**src/rtl/i2s_pkg.sv**
```systemverilog
// Shared definitions for the I2S target-mode receive path.
// Latency: n/a (types and constants only).
// Backpressure: n/a.
package i2s_pkg;

    localparam int DATA_WIDTH_DEF = 32;

    // Word-select level for each channel on the wire.
    localparam logic WS_LEFT  = 1'b0;
    localparam logic WS_RIGHT = 1'b1;

    // Frame alignment state of the receiver.
    typedef enum logic [1:0] {
        RX_UNLOCKED = 2'd0,
        RX_LEFT     = 2'd1,
        RX_RIGHT    = 2'd2
    } rx_state_e;

endpackage

```
**src/rtl/i2s_sync_edge.sv**
```systemverilog
// Synchronizes external sck/ws/sd into clk and flags each sck rising edge.
// Latency: SYNC_STAGES clk to the synced values; sck_rise is combinational from them.
// Backpressure: none; it follows the external master unconditionally.
module i2s_sync_edge #(
    parameter int SYNC_STAGES = 2  // must be at least 2
) (
    input  logic clk,
    input  logic resetn,
    input  logic sck,
    input  logic ws,
    input  logic sd,
    output logic sck_rise,
    output logic ws_s,
    output logic sd_s
);

    logic [SYNC_STAGES-1:0] sck_pipe_q, sck_pipe_d;
    logic [SYNC_STAGES-1:0] ws_pipe_q,  ws_pipe_d;
    logic [SYNC_STAGES-1:0] sd_pipe_q,  sd_pipe_d;
    logic                   sck_prev_q, sck_prev_d;

    // Shift each pin one stage deeper; remember the last synced sck for edge detection.
    always_comb begin
        sck_pipe_d = {sck_pipe_q[SYNC_STAGES-2:0], sck};
        ws_pipe_d  = {ws_pipe_q[SYNC_STAGES-2:0],  ws};
        sd_pipe_d  = {sd_pipe_q[SYNC_STAGES-2:0],  sd};
        sck_prev_d = sck_pipe_q[SYNC_STAGES-1];
    end

    // Synchronizer and edge-history flops.
    always_ff @(posedge clk or negedge resetn) begin
        if (!resetn) begin
            sck_pipe_q <= '0;
            ws_pipe_q  <= '0;
            sd_pipe_q  <= '0;
            sck_prev_q <= 1'b0;
        end else begin
            sck_pipe_q <= sck_pipe_d;
            ws_pipe_q  <= ws_pipe_d;
            sd_pipe_q  <= sd_pipe_d;
            sck_prev_q <= sck_prev_d;
        end
    end

    assign sck_rise = sck_pipe_q[SYNC_STAGES-1] & ~sck_prev_q;
    assign ws_s     = ws_pipe_q[SYNC_STAGES-1];
    assign sd_s     = sd_pipe_q[SYNC_STAGES-1];

endmodule

```
**src/rtl/i2s_target_receive.sv**
```systemverilog
// I2S target-mode receiver: deserializes sd into {left, right} frames on valid/ready.
// Latency: frame valid 3-4 clk after the pin sck rise carrying the right LSB (2 sync stages).
// Backpressure: a frame completing while the output is held is dropped with a 1-clk overrun pulse.
module i2s_target_receive
    import i2s_pkg::*;
#(
    parameter int DATA_WIDTH  = DATA_WIDTH_DEF,
    parameter int SYNC_STAGES = 2
) (
    input  logic                  clk,
    input  logic                  resetn,
    input  logic                  sck,
    input  logic                  ws,
    input  logic                  sd,
    output logic [DATA_WIDTH-1:0] data_left,
    output logic [DATA_WIDTH-1:0] data_right,
    output logic                  out_valid,
    input  logic                  out_ready,
    output logic                  overrun
);

    localparam int              CW      = $clog2(DATA_WIDTH + 1);
    localparam logic [CW-1:0]   CNT_MAX = CW'(DATA_WIDTH);

    logic sck_rise, ws_s, sd_s;

    i2s_sync_edge #(
        .SYNC_STAGES(SYNC_STAGES)
    ) u_sync (
        .clk     (clk),
        .resetn  (resetn),
        .sck     (sck),
        .ws      (ws),
        .sd      (sd),
        .sck_rise(sck_rise),
        .ws_s    (ws_s),
        .sd_s    (sd_s)
    );

    rx_state_e             state_q,      state_d;
    logic                  ws_prev_q,    ws_prev_d;
    logic [CW-1:0]         cnt_q,        cnt_d;
    logic [DATA_WIDTH-1:0] word_q,       word_d;
    logic [DATA_WIDTH-1:0] left_hold_q,  left_hold_d;
    logic [DATA_WIDTH-1:0] data_left_q,  data_left_d;
    logic [DATA_WIDTH-1:0] data_right_q, data_right_d;
    logic                  out_valid_q,  out_valid_d;
    logic                  overrun_q,    overrun_d;

    logic [DATA_WIDTH-1:0] word_bits;   // working word including this rise's bit
    logic                  frame_done;

    // Bit capture, word close, frame alignment and output handshake, all advanced on sck rises.
    always_comb begin
        state_d      = state_q;
        ws_prev_d    = ws_prev_q;
        cnt_d        = cnt_q;
        word_d       = word_q;
        left_hold_d  = left_hold_q;
        data_left_d  = data_left_q;
        data_right_d = data_right_q;
        out_valid_d  = out_valid_q;
        overrun_d    = 1'b0;
        word_bits    = word_q;
        frame_done   = 1'b0;

        if (sck_rise) begin
            // Bits beyond DATA_WIDTH are dropped; the counter parks at DATA_WIDTH.
            if (cnt_q < CNT_MAX) begin
                for (int i = 0; i < DATA_WIDTH; i++) begin
                    if (cnt_q == CW'(DATA_WIDTH - 1 - i)) begin
                        word_bits[i] = sd_s;
                    end
                end
                cnt_d = cnt_q + CW'(1);
            end
            word_d    = word_bits;
            ws_prev_d = ws_s;

            // A ws change marks this rise's bit as the LSB of the closing word.
            if (ws_s != ws_prev_q) begin
                word_d = '0;
                cnt_d  = '0;
                // Once locked, ws_prev tracks the channel, so LEFT only sees 0->1
                // and RIGHT only sees 1->0 boundaries.
                case (state_q)
                    RX_UNLOCKED: if (ws_s == WS_LEFT) state_d = RX_LEFT;
                    RX_LEFT: begin
                        left_hold_d = word_bits;
                        state_d     = RX_RIGHT;
                    end
                    RX_RIGHT: begin
                        frame_done = 1'b1;
                        state_d    = RX_LEFT;
                    end
                    default: state_d = RX_UNLOCKED;
                endcase
            end
        end

        if (frame_done) begin
            if (!out_valid_q || out_ready) begin
                data_left_d  = left_hold_q;
                data_right_d = word_bits;
                out_valid_d  = 1'b1;
            end else begin
                overrun_d = 1'b1;
            end
        end else if (out_valid_q && out_ready) begin
            out_valid_d = 1'b0;
        end
    end

    // State and output registers.
    always_ff @(posedge clk or negedge resetn) begin
        if (!resetn) begin
            state_q      <= RX_UNLOCKED;
            ws_prev_q    <= 1'b0;
            cnt_q        <= '0;
            word_q       <= '0;
            left_hold_q  <= '0;
            data_left_q  <= '0;
            data_right_q <= '0;
            out_valid_q  <= 1'b0;
            overrun_q    <= 1'b0;
        end else begin
            state_q      <= state_d;
            ws_prev_q    <= ws_prev_d;
            cnt_q        <= cnt_d;
            word_q       <= word_d;
            left_hold_q  <= left_hold_d;
            data_left_q  <= data_left_d;
            data_right_q <= data_right_d;
            out_valid_q  <= out_valid_d;
            overrun_q    <= overrun_d;
        end
    end

    assign data_left  = data_left_q;
    assign data_right = data_right_q;
    assign out_valid  = out_valid_q;
    assign overrun    = overrun_q;

endmodule

```
**config.mk**
```make
export PLATFORM = ihp-sg13g2
export DESIGN_NAME = i2s_target_receive
export DESIGN_NICKNAME = d
export VERILOG_FILES = /design/src/rtl/i2s_pkg.sv /design/src/rtl/i2s_sync_edge.sv /design/src/rtl/i2s_target_receive.sv
export SDC_FILE = /design/constraint.sdc
export NUM_CORES = 1
export LEC_CHECK = 0
export ABC_AREA = 1
export BUFFER_PORTS_ARGS = -buffer_cell sg13g2_buf_2
export CAP_MARGIN = 0
export CORE_UTILIZATION = 45
export DETAILED_ROUTE_END_ITERATION = 10
export GPL_ROUTABILITY_DRIVEN = 0
export PLACE_DENSITY = 0.66
export SYNTH_ARGS = -nofsm -noshare
export SYNTH_HDL_FRONTEND = slang
export SYNTH_SLANG_ARGS = --single-unit
```
**constraint.sdc**
```tcl
create_clock -name clk -period 1.3 [get_ports clk]
set_clock_uncertainty 0.05 [all_clocks]
set_input_delay 0.39 -clock clk [delete_from_list [all_inputs] [get_ports clk]]
set_output_delay 0.39 -clock clk [all_outputs]
set_load 0.01 [all_outputs]
```
---- Word-level counts from Yosys, hierarchy flattened ----
Index checks and enable logic that the tools add are counted.
storage, ports and cells
  bits of input ports ..................... 6
  logic and storage cells ................. 112
  flip-flop bits (word level) ............. 146
  output and inout bits ................... 66
operators by class
  equality and inequality tests ........... 36
  mux-type cells .......................... 47
  add/subtract/negate cells ............... 1
  bitwise operators ....................... 2
  reductions and logical operators ........ 12
  $lt $le $gt $ge ......................... 1
operators with widths
  cell                 number
  $eq 6x5->1 const B   16
  $mux 32              3
  $eq 6x4->1 const B   8
  $mux 1               40
  $eq 6x3->1 const B   4
  $eq 6x2->1 const B   2
  $mux 6               2
  $add 6x1->6 const B  1
  $eq 6x1->1 const B   1
  $logic_not 6->1      1
  $lt 6x6->1 const B   1
  $pmux 2 s3           1
  $reduce_and 2->1     3
  $reduce_and 3->1     2
  $reduce_bool 2->1    2
  $eq 2x1->1 const B   1
  $eq 2x2->1 const B   1
  $logic_not 2->1      1
  $mux 2               1
  $ne 2x1->1 const B   1
  $ne 2x2->1 const B   1
  $and 1x1->1          1
  $logic_and 1x1->1    1
  $logic_not 1->1      1
  other kinds (3)      3

---- Logic depth before layout (Yosys ltp) ----
Gate-level depths: netlist of run 1.
  word-level depth ........................ 6
  depth in mapped cells ................... 10
  gate-level depth less buffers ........... 9

---- By module ----
Synthesis of run 1 repeated with hierarchy kept, for this count alone.
second synthesis, totals
  cell total of the unflattened synthesis .. 706
  area, all modules ....................... 12238.1 um^2
modules (own cells, without submodules)
  module              cells an instance  instances  area each (um^2)
  i2s_target_receive  697                1          11877.0
  i2s_sync_edge       9                  1          361.1

---- Least setup slack after synthesis of run 1 ----
No wires, ideal clock.
  kind .................................... input port to flip-flop
  start point ............................. input out_ready
  end point ............................... register data_left_q[15], in the netlist data_left[15]
  arrival ................................. 0.928 ns
  slack ................................... 0.201 ns
  buffers on the path ..................... 3
  stages on the path ...................... 8
  library setup time ...................... 0.122 ns
  cell sequence ........................... nor2b_1 -> inv_1 -> nand4_1 -> buf_4 -> buf_8 -> buf_4 -> nand2_1 -> o21ai_1
on the way
  cells in the longest elaborated chain, start to end .. 2
ends and longest elaborated chain
  what                        RTL line                   RTL
  start: declaration          i2s_target_receive.sv:18   input logic out_ready,
  $logic_or 1x1->1            i2s_target_receive.sv:102  if (!out_valid_q || out_ready) begin
  $reduce_and 2->1 (no line)  n/a
  end signal: assignment      i2s_target_receive.sv:132  data_left_q <= data_left_d;
  end: declaration            i2s_target_receive.sv:45   logic [DATA_WIDTH-1:0] data_left_q, data_left_d;
Every way passes these cells.
A chain may end at the register's enable or synchronous reset.

---- Worst setup path in the final report of run 1 ----
  start point ............................. register u_sync.ws_pipe_q[1]
  end point ............................... register data_right_q[1], in the netlist data_right[1]
on the way
  cells in the longest elaborated chain, start to end .. 4
ends and longest elaborated chain
  what                        RTL line                   RTL
  start: declaration          i2s_sync_edge.sv:18        logic [SYNC_STAGES-1:0] ws_pipe_q, ws_pipe_d;
  start signal: assignment    i2s_sync_edge.sv:39        ws_pipe_q <= ws_pipe_d;
  $ne 1x1->1                  i2s_target_receive.sv:81   if (ws_s != ws_prev_q) begin
  $mux 1                      i2s_target_receive.sv:81
  $mux 1                      i2s_target_receive.sv:67   if (sck_rise) begin
  $reduce_and 2->1 (no line)  n/a
  end signal: assignment      i2s_target_receive.sv:133  data_right_q <= data_right_d;
  end: declaration            i2s_target_receive.sv:46   logic [DATA_WIDTH-1:0] data_right_q, data_right_d;
Every way passes these cells.

==> implementation parameters, run 1 <==
Parameter                              Value

Outcome
  Run status    finished, violations left
  Violated checks    max-fanout violations

Timing
  Share of the clock period used by the worst path after layout    0.9450
  Worst-margin pin slew    about 250 ps
  Number of endpoints with negative hold slack in the final report    0
  Highest Clock Rate    between 800 and 900 MHz
  Time the final worst path needs with I/O delays and setup    around 1200 ps
  RSZ-0062 raised after global routing    yes
  Final setup fails    0
  Fin Setup TNS    0 ps
  Number of max-fanout violations in the final report    1
  Worst slew margin relative to its limit    0.9001
  Number of max-slew violations in the final report    0

Route
  Total DRC errors in the routed layout    0
  Via Count    roughly 5500
  Routed Metal4 length    a little over 1000 µm
  First DRT Iteration DRCs    approximately 270
  Wirelength, routed    ~23000 µm
  Count of antenna-violating nets left after detailed routing    0
  Routed wire length per instance    ~25 µm
  Detailed-routing wirelength on Metal2    between 10000 and 15000 µm
  WL Metal3    about 11000 µm
  Length of the first detailed-routing pass in iterations    4
  Via-per-instance ratio    between 5 and 6

Min path
  Hold wc startpoint    sck
  Hold Path Class    primary input to flip-flop

Floorplan
  Die extent in x    around 200 µm
  IO Pins    just over 70
  Die Outline Area    ~39000 µm²
  Initial cell density of the core    0.4621
  Site Rows    42
  Core Area    roughly 26000 µm²
  Die extent in y    just under 200 µm
  Tap cells    0

Pwr
  Net Switching    3.191 mW
  Pwr Total    about 15 mW
  Switching power share of the total    0.2066
  Sequential cell fraction of total power    0.519
  Power Dens Cells    a little over 1000 nW/µm²
  Leakage component of the power    approximately 780 nW
  Clock power share    0.340
  Maximum vdd drop    about 0.019 V
  Combinational fraction of design power    0.141
  Internal power    12.26 mW

Clock tree
  Clock insertion delay at the later pin of the skew report    370 ps
  Total CTS buffers    between 40 and 50
  TritonCTS clock tree    built
  Clock sink count    approximately 150
  Hold bufs inserted after CTS    0
  Clock transition at path regs    30 ps
  Number of buffers between clock root and the deepest sink    3
  Root Driver    buf_8
  Number of H-tree levels    5

Worst setup path
  Required time of the critical path    about 1500 ps
  Element type at the critical path end    flip-flop
  Critical path type    flip-flop to flip-flop
  Start point of the critical path    u_sync.ws_pipe_q[1]
  Kind of cell adding the most delay to the critical path    buffers and inverters
  Cell breakdown of the critical path    xnor2_1 -> nor2_2 -> nand4_1 -> buf_4 -> buf_8 -> buf_4 -> buf_4 -> a21oi_1 -> nor2_1
  Cell with the biggest individual delay on the critical path    dfrbpq_1
  Critical Path Start Type    flip-flop
  Slowest Stage Delay on Critical Path    between 150 and 200 ps
  Dominant cell type by count on the critical path    buf_4
  Worst reg2reg path startpoint    u_sync.ws_pipe_q[1]
  Top fanout value on the critical path    8
  Arrival time worst endpoint    1430 ps
  Bufs and invs on worst path    4

Placed design
  Detailed placer's ending HPWL    approximately 18000 µm
  Post-Place Cell Area    between 10000 and 15000 µm²
  Input/output buffers    71

Synthesis
  Fraction of the mapped netlist area in compound gates    0.1218
  Syn_nets    715
  Post-synthesis cell count    ~710
  Mapped cell area    around 12000 µm²
  Distinct cells, synth    22
  Post-synthesis xor/xnor area fraction    0.001223
  Largest family of logic cells by synthesized area    simple AND/OR/NAND/NOR gates
  Average cell area after synthesis    between 15 and 20 µm²
  Yosys warning total    1
  FF+latch count, synth    146
  Sequential element share of the synthesized area    0.6027
  Share of synthesized cell area in and, or, nand and nor gates    0.2009
  Proportion of synthesized area in mux cells    0.001529

Finish
  Share of post-route cells with drive strength above 1    0.2111
  Total number of nets in the final design    927
  Final Cell Area    around 15000 µm²
  Synth-to-Final Area Change    25.85%
  Antenna diode count    0

Global route
  Largest net degree at the start of global routing    17
  Initial antenna violation count    0
  First-pass GRT wire length    roughly 37000 µm
  Grt total ovfl    0
  Via count of the first global-routing pass    roughly 5500
  Gr usage total    0.08133

Flow run
  # Max-Cap Violations    0
## stage by stage
step	worst slack [ps]	std cells	util	hold slack, ps
after floorplan	200.5	709	-	133.6
after global placement	-22.87	858	0.5131	134.3
after detailed placement	-89.43	859	0.5134	134.2
after CTS	14.21	922	0.5753	33.88
after global routing	-21.15	933	0.5816	29.74
final	71.46	933	0.5816	57.63
## final timing paths
kind,depth (start not counted),slack [ps],end
max,9,70,data_right[1]
min,1,60,u_sync.sck_pipe_q[0]
max reg2reg,9,70,data_right[1]
min reg2reg,0,140,u_sync.sd_pipe_q[1]
max in group asynchronous,3,520,data_left[28]
min in group asynchronous,2,390,word_q[27]
## cell usage in the layout (no fill, tap or decap), drive strengths merged
cell	netlist	routed
o21ai	83	83
mux2	1	1
nor2	54	54
nand4	2	2
xnor2	1	1
a21oi	75	75
nand2	149	149
nor2b	2	2
buf	43	253
nand2b	20	20
nand3	62	62
nor3	10	10
inv	60	74
dfrbpq	146	146
a21o	1	1
## state kept, by name, summed over array words and instances (netlist names)
name,flops
data_left,32
data_right,32
left_hold_q,32
word_q,32
cnt_q,6
state_q,2
u_sync.sck_pipe_q,2
u_sync.sd_pipe_q,2
u_sync.ws_pipe_q,2
out_valid,1
overrun,1
u_sync.sck_prev_q,1
ws_prev_q,1
## Yosys cell counts
master / count / area [µm²]
dfrbpq_1: 146 / 7152
inv_1: 55 / 299.4
nor2_2: 5 / 54.43
o21ai_1: 83 / 753.0
buf_2: 19 / 172.4
nand3_1: 62 / 562.5
nand4_1: 2 / 21.77
nor2_1: 49 / 355.6
buf_4: 9 / 130.6
a21o_1: 1 / 12.70
nor2b_1: 2 / 18.14
buf_8: 6 / 141.5
a21oi_1: 75 / 680.4
nand2_2: 5 / 54.43
nand2b_1: 20 / 181.4
nor3_1: 10 / 90.72
mux2_1: 1 / 18.14
nand2_1: 144 / 1045
inv_4: 2 / 21.77
xnor2_1: 1 / 14.52
inv_2: 3 / 21.77
buf_1: 9 / 65.32
## power by group through the flow
stage	registers (mW)	clock network, mW	logic (mW)
4_1_cts	8.02	5.32	2.18
3_5_place_dp	8.07	0	2.16
2_1_floorplan	8.12	0	1.05
5_1_grt	8.10	5.55	2.48
3_3_place_gp	8.05	0	2.11
6_report	8.02	5.26	2.17
## cell type report
cell class / count / area, µm²
Clock buffer: 49 / 1504
Clock inverter: 14 / 76.20
Fill cell: 1337 / 10740
Inverter: 60 / 342.9
Multi-Input combinational cell: 460 / 3908
Sequential cell: 146 / 7154
Timing Repair Buffer: 204 / 1950
## metal layers
metal,vias to the layer above,part of all wire,GRT usage
Metal4,3,0.044,0.005911
Metal2,2459,0.48,0.1863
Metal5,-,0.0019,0
Metal1,2895,-,-
Metal3,101,0.47,0.1383
## logic make-up (layout without fill, tap and decap cells)
logic type	count (synthesis)	count (layout)
AND/OR/NAND/NOR	299	299
AO/OA/AOI/OAI	159	159
flip-flops	146	146
buffers and inverters	103	327
XOR/XNOR	1	1
multiplexers	1	1
## what timing repair did
| item | 4_1_cts | 5_1_grt |
|---|---|---|
| gates resized for setup | 4 | 23 |
| setup endpoints to repair | 20 | 66 |
| setup buffers | 0 | 11 |
| pin swaps | 0 | 7 |
Note: power is estimated with default switching activity, not from simulation.
==> inputs of run 2 (changes only) <==
Settings changed: CORE_UTILIZATION 45 to 50, PLACE_DENSITY 0.66 to 0.72.
==> implementation parameters, run 2 (synthesis gave the netlist of run 1 again) <==
Parameter                              Value

Outcome
  Run status    finished, violations left
  Violated checks    max-fanout violations

Global route
  First-pass GRT wire length    approximately 36000 µm
  Gr usage total    0.08678
  Largest net degree at the start of global routing    17
  Grt total ovfl    0
  Initial antenna violation count    0
  Via count of the first global-routing pass    about 5600

Timing
  Worst path setup slack after routing    just over 80 ps
  Tightest hold margin    60.17 ps
  Fin Setup TNS    0 ps
  Worst-margin pin slew    between 200 and 250 ps
  Share of the clock period used by the worst path after layout    0.9360
  Highest Clock Rate    about 800 MHz
  Number of max-fanout violations in the final report    1
  Final setup fails    0
  Number of endpoints with negative hold slack in the final report    0
  Worst slew margin relative to its limit    0.9072
  Number of max-slew violations in the final report    0
  Time the final worst path needs with I/O delays and setup    roughly 1200 ps
  RSZ-0062 raised after global routing    yes

Finish
  Total number of nets in the final design    919
  Filler Cells Inserted    ~1100
  Commonest non-fill, non-tap cell in the layout    dfrbpq_1
  Share of post-route cells with drive strength above 1    0.2238
  Sequential cell area    approximately 7000 µm²
  Antenna diode count    0
  Synth-to-Final Area Change    26.37%
  Final Cell Area    15000 µm²
  Layout Utilization    0.6458
  Post-route insts no fill    between 900 and 1000
  Commonest non-fill, non-tap cells in the layout    dfrbpq_1 (145), nand2_1 (141), buf_2 (96), o21ai_1 (83), a21oi_1 (73)
  Multi-input gate area in the final layout    between 3000 and 4000 µm²

Route
  Count of antenna-violating nets left after detailed routing    0
  Routed wire length per instance    approximately 24 µm
  Wirelength, routed    22650 µm
  Via-per-instance ratio    between 5 and 6
  Length of the first detailed-routing pass in iterations    4
  Via Count    about 5500
  First DRT Iteration DRCs    between 300 and 400
  Total DRC errors in the routed layout    0

Placed design
  Post-Place Cell Area    about 13000 µm²
  Input/output buffers    between 70 and 80
  Number of placed cells counting well taps    850
  Detailed placer's ending HPWL    between 15000 and 20000 µm
  DP Worst Slack    -125.9 ps

Clock tree
  TritonCTS clock tree    built
  Clock insertion delay at the later pin of the skew report    370 ps
  Clock transition at path regs    about 30 ps
  Clock sink count    ~150
  Total CTS buffers    ~50
  Number of buffers between clock root and the deepest sink    3
  Hold bufs inserted after CTS    0
  Number of H-tree levels    5
  Root Driver    buf_8

Worst setup path
  Capturing instance or port of the critical path    word_q[11]
  Critical path type    flip-flop to flip-flop
  Depth of the most critical reg-to-reg path    8
  Start point of the critical path    cnt_q[3]
  Minimum setup slack among reg-to-reg paths    roughly 83 ps
  Critical Path Start Type    flip-flop
  Element type at the critical path end    flip-flop
  Arrival time worst endpoint    around 1400 ps
  Endpoint of the most critical register-to-register path    word_q[11]
  Worst reg2reg path startpoint    cnt_q[3]
  Required time of the critical path    roughly 1500 ps
  Top fanout value on the critical path    5

Floorplan
  Site Rows    40
  Die extent in x    about 190 µm
  IO Pins    between 70 and 80
  Die extent in y    189.1 µm
  Die Outline Area    35750 µm²
  Core Area    around 23000 µm²
  Initial cell density of the core    0.5110
  Tap cells    0

Pwr
  Leakage component of the power    between 600 and 700 nW
  Maximum vdd drop    0.01516 V
  Power Dens Cells    between 1000 and 1500 nW/µm²
  Pwr Total    around 15 mW

Min path
  Hold Path Class    primary input to flip-flop

Flow run
  # Max-Cap Violations    0
[run 2: changes by cell type in the layout (fill, tap and decap cells not counted), sizes merged]
| cell | change |
|---|---|
| buf | -8 |
[run 2: layout make-up]
cell class	count	share of cell area
Sequential cell	146	0.4770
Multi-Input combinational cell	460	0.2609
Timing Repair Buffer	196	0.1333
Clock buffer	49	0.1003
Inverter	60	0.02335
Clock inverter	14	0.005081
[run 2: metal layers]
metal / GRT usage / wire length (µm) / vias up
Metal1: - / - / 2883
Metal2: 0.2145 / 11660 / 2507
Metal3: 0.1402 / 10180 / 138
Metal4: 0.0003747 / 808 / 0
Metal5: 0 / 0 / -
[run 2: worst min-delay path by stage]
stage	start	endpoint	slack [ps]	depth (start not counted)
floorplan	u_sync.sck_pipe_q[0]	u_sync.sck_pipe_q[1]	130	0
global placement	u_sync.ws_pipe_q[0]	u_sync.ws_pipe_q[1]	130	0
detailed placement	u_sync.sck_pipe_q[0]	u_sync.sck_pipe_q[1]	130	0
CTS	sd	u_sync.sd_pipe_q[0]	40	1
global route	ws	u_sync.ws_pipe_q[0]	30	1
finish	sd	u_sync.sd_pipe_q[0]	60	1
[run 2: report_power, final]
group          switching [mW]  internal, mW
Combinational            1.27         0.906
Sequential              0.358          7.67
Clock                    1.56          3.68
Total                    3.19          12.3
[run 2: critical path, cell delays in order, from the launching register on]
cell and delay, ps:
dfrbpq_1 220, inv_1 80, nand2_2 110, nor2_1 180, nand2_1 90, nand2b_1 80
nand3_1 90, buf_4 100, o21ai_1 80
[run 2: timing repair]
item,in CTS,in global routing
setup buffers,2,10
setup endpoints to repair,10,80
gates cloned,0,0
resized for setup,3,32
pin swaps,0,8
==> inputs of run 3 (changes only) <==
Settings changed: GPL_ROUTABILITY_DRIVEN 0 to 1.
Clock period 1.3 ns to 1.2 ns, I/O delays scaled along.
==> implementation parameters, run 3 (synthesis gave the netlist of run 1 again) <==
Parameter                              Value

Outcome
  Run status    finished, violations left
  Violated checks    max-fanout violations, negative setup slack

Worst setup path
  Dominant cell type by count on the critical path    buf_8
  Cell with the biggest individual delay on the critical path    dfrbpq_2
  Required time of the critical path    roughly 1400 ps
  Element type at the critical path end    flip-flop
  Arrival time worst endpoint    1400 ps
  Slowest Stage Delay on Critical Path    180 ps
  Worst reg2reg path startpoint    u_sync.sck_pipe_q[1]
  Top fanout value on the critical path    8
  Kind of cell adding the most delay to the critical path    buffers and inverters
  Start point of the critical path    u_sync.sck_pipe_q[1]
  Bufs and invs on worst path    5
  Cell breakdown of the critical path    nor2b_2 -> inv_4 -> nor2_2 -> nand4_1 -> buf_4 -> buf_8 -> buf_8 -> buf_16 -> o21ai_1
  Critical Path Start Type    flip-flop
  Minimum setup slack among reg-to-reg paths    -6 ps
  Depth of the most critical reg-to-reg path    9
  Critical path type    flip-flop to flip-flop
  Endpoint of the most critical register-to-register path    data_left[8]

Finish
  Final Cell Area    ~15000 µm²
  Commonest non-fill, non-tap cells in the layout    nand2_1 (138), dfrbpq_1 (138), buf_2 (97), o21ai_1 (83), buf_1 (83)
  Post-route insts no fill    around 950
  Synth-to-Final Area Change    30.12%
  Antenna diode count    0
  Share of post-route cells with drive strength above 1    0.2526
  Total number of nets in the final design    about 950

Global route
  Gr usage total    0.08651
  Largest net degree at the start of global routing    17
  Initial antenna violation count    0
  First-pass GRT wire length    ~36000 µm
  Via count of the first global-routing pass    between 5000 and 6000
  Grt total ovfl    0

Pwr
  Power Dens Cells    about 1100 nW/µm²
  Leakage component of the power    between 600 and 700 nW
  Pwr Total    approximately 17 mW
  Maximum vdd drop    roughly 0.013 V

Timing
  Highest Clock Rate    829.5 MHz
  RSZ-0062 raised after global routing    yes
  Time the final worst path needs with I/O delays and setup    approximately 1200 ps
  Worst-margin pin slew    252.1 ps
  Worst slew margin relative to its limit    0.8995
  Share of the clock period used by the worst path after layout    1.005
  Tightest hold margin    roughly 34 ps
  Number of max-slew violations in the final report    0
  Number of endpoints with negative hold slack in the final report    0
  Final setup fails    1
  Worst path setup slack after routing    -5.603 ps
  Number of max-fanout violations in the final report    1

Clock tree
  TritonCTS clock tree    built
  Clock transition at path regs    30 ps
  Clock sink count    around 150
  Number of buffers between clock root and the deepest sink    3
  Total CTS buffers    between 40 and 50
  Clock insertion delay at the later pin of the skew report    370 ps
  Root Driver    buf_8
  Number of H-tree levels    5

Floorplan
  Core Area    23220 µm²
  Site Rows    40
  Initial cell density of the core    0.5110
  Die Outline Area    around 36000 µm²
  IO Pins    72
  Tap cells    0
  Die extent in y    ~190 µm
  Die extent in x    roughly 190 µm

Route
  Routed Metal4 length    a little under 1000 µm
  Via Count    5669
  WL Metal3    10410 µm
  Total DRC errors in the routed layout    0
  Wirelength, routed    between 20000 and 25000 µm
  Detailed-routing wirelength on Metal2    between 10000 and 15000 µm
  Count of antenna-violating nets left after detailed routing    0
  Routed wire length per instance    ~24 µm
  Top layer in use    Metal5
  First DRT Iteration DRCs    300
  Via-per-instance ratio    5.942
  Length of the first detailed-routing pass in iterations    5

Flow run
  # Max-Cap Violations    0

Placed design
  Input/output buffers    between 70 and 80
  Post-Place Cell Area    roughly 13000 µm²
  Detailed placer's ending HPWL    about 17000 µm
  Number of placed cells counting well taps    872
  Final estimated routing congestion in global placement    0.4863

Min path
  Endpoint of the worst hold-timing path    u_sync.sck_pipe_q[0]
  Hold Path Class    primary input to flip-flop
  Hold Crit Depth    1
  Hold wc startpoint    sck
run 3: changes by cell type in the layout (fill, tap and decap cells not counted), moves of 3 or more:
cell | before | now
dfrbpq_2 | 1 | 8
buf_8 | 51 | 54
nor2_2 | 12 | 16
a21oi_1 | 73 | 68
nor2_1 | 42 | 38
buf_1 | 67 | 83
a21oi_2 | 2 | 7
nand2_2 | 8 | 11
dfrbpq_1 | 145 | 138
nand2_1 | 141 | 138
buf_4 | 15 | 21
run 3: report_power, final:
| group | switching (mW) | internal (mW) |
|---|---|---|
| sequential | 0.377 | 8.32 |
| clock | 1.71 | 3.98 |
| combinational | 1.43 | 1.05 |
run 3: worst max-delay path by stage:
stage | end | slack, ps | depth (start not counted)
6_report | data_left[8] | -6 | 9
5_1_grt | data_left[8] | -60 | 9
4_1_cts | data_left[4] | 2 | 8
3_5_place_dp | data_left[21] | -170 | 10
3_3_place_gp | data_left[5] | -50 | 9
2_1_floorplan | data_left[15] | 120 | 10
run 3: what timing repair did:
item	CTS	global route
hold buffers	0	2
pin swaps	2	18
setup buffers	0	18
setup endpoints to repair	57	108
gates resized for setup	8	52
hold endpoints to repair	0	2
run 3: metrics by stage:
stage	setup WS [ps]	util	setup TNS (ps)
3_5_place_dp	-166.5	0.5773	-3817
6_report	-5.603	0.6649	-5.603
4_1_cts	1.827	0.6470	0
5_1_grt	-59.82	0.6649	-1371
3_3_place_gp	-48.41	0.5770	-1538
2_1_floorplan	121.7	-	0
run 3: final cells by class:
cell class              instances  area (µm²)
clock inverters                14       76.20
inverters                      60       353.8
multi-input cells             460        3981
repair buffers                225        2361
clock buffers                  49        1504
fillers                      1073        7782
flip-flops and latches        146        7167
run 3: routing by layer:
metal	up-vias	GRT usage
Metal5	-	0
Metal4	6	0.002623
Metal2	2556	0.2096
Metal1	2931	-
Metal3	176	0.1413
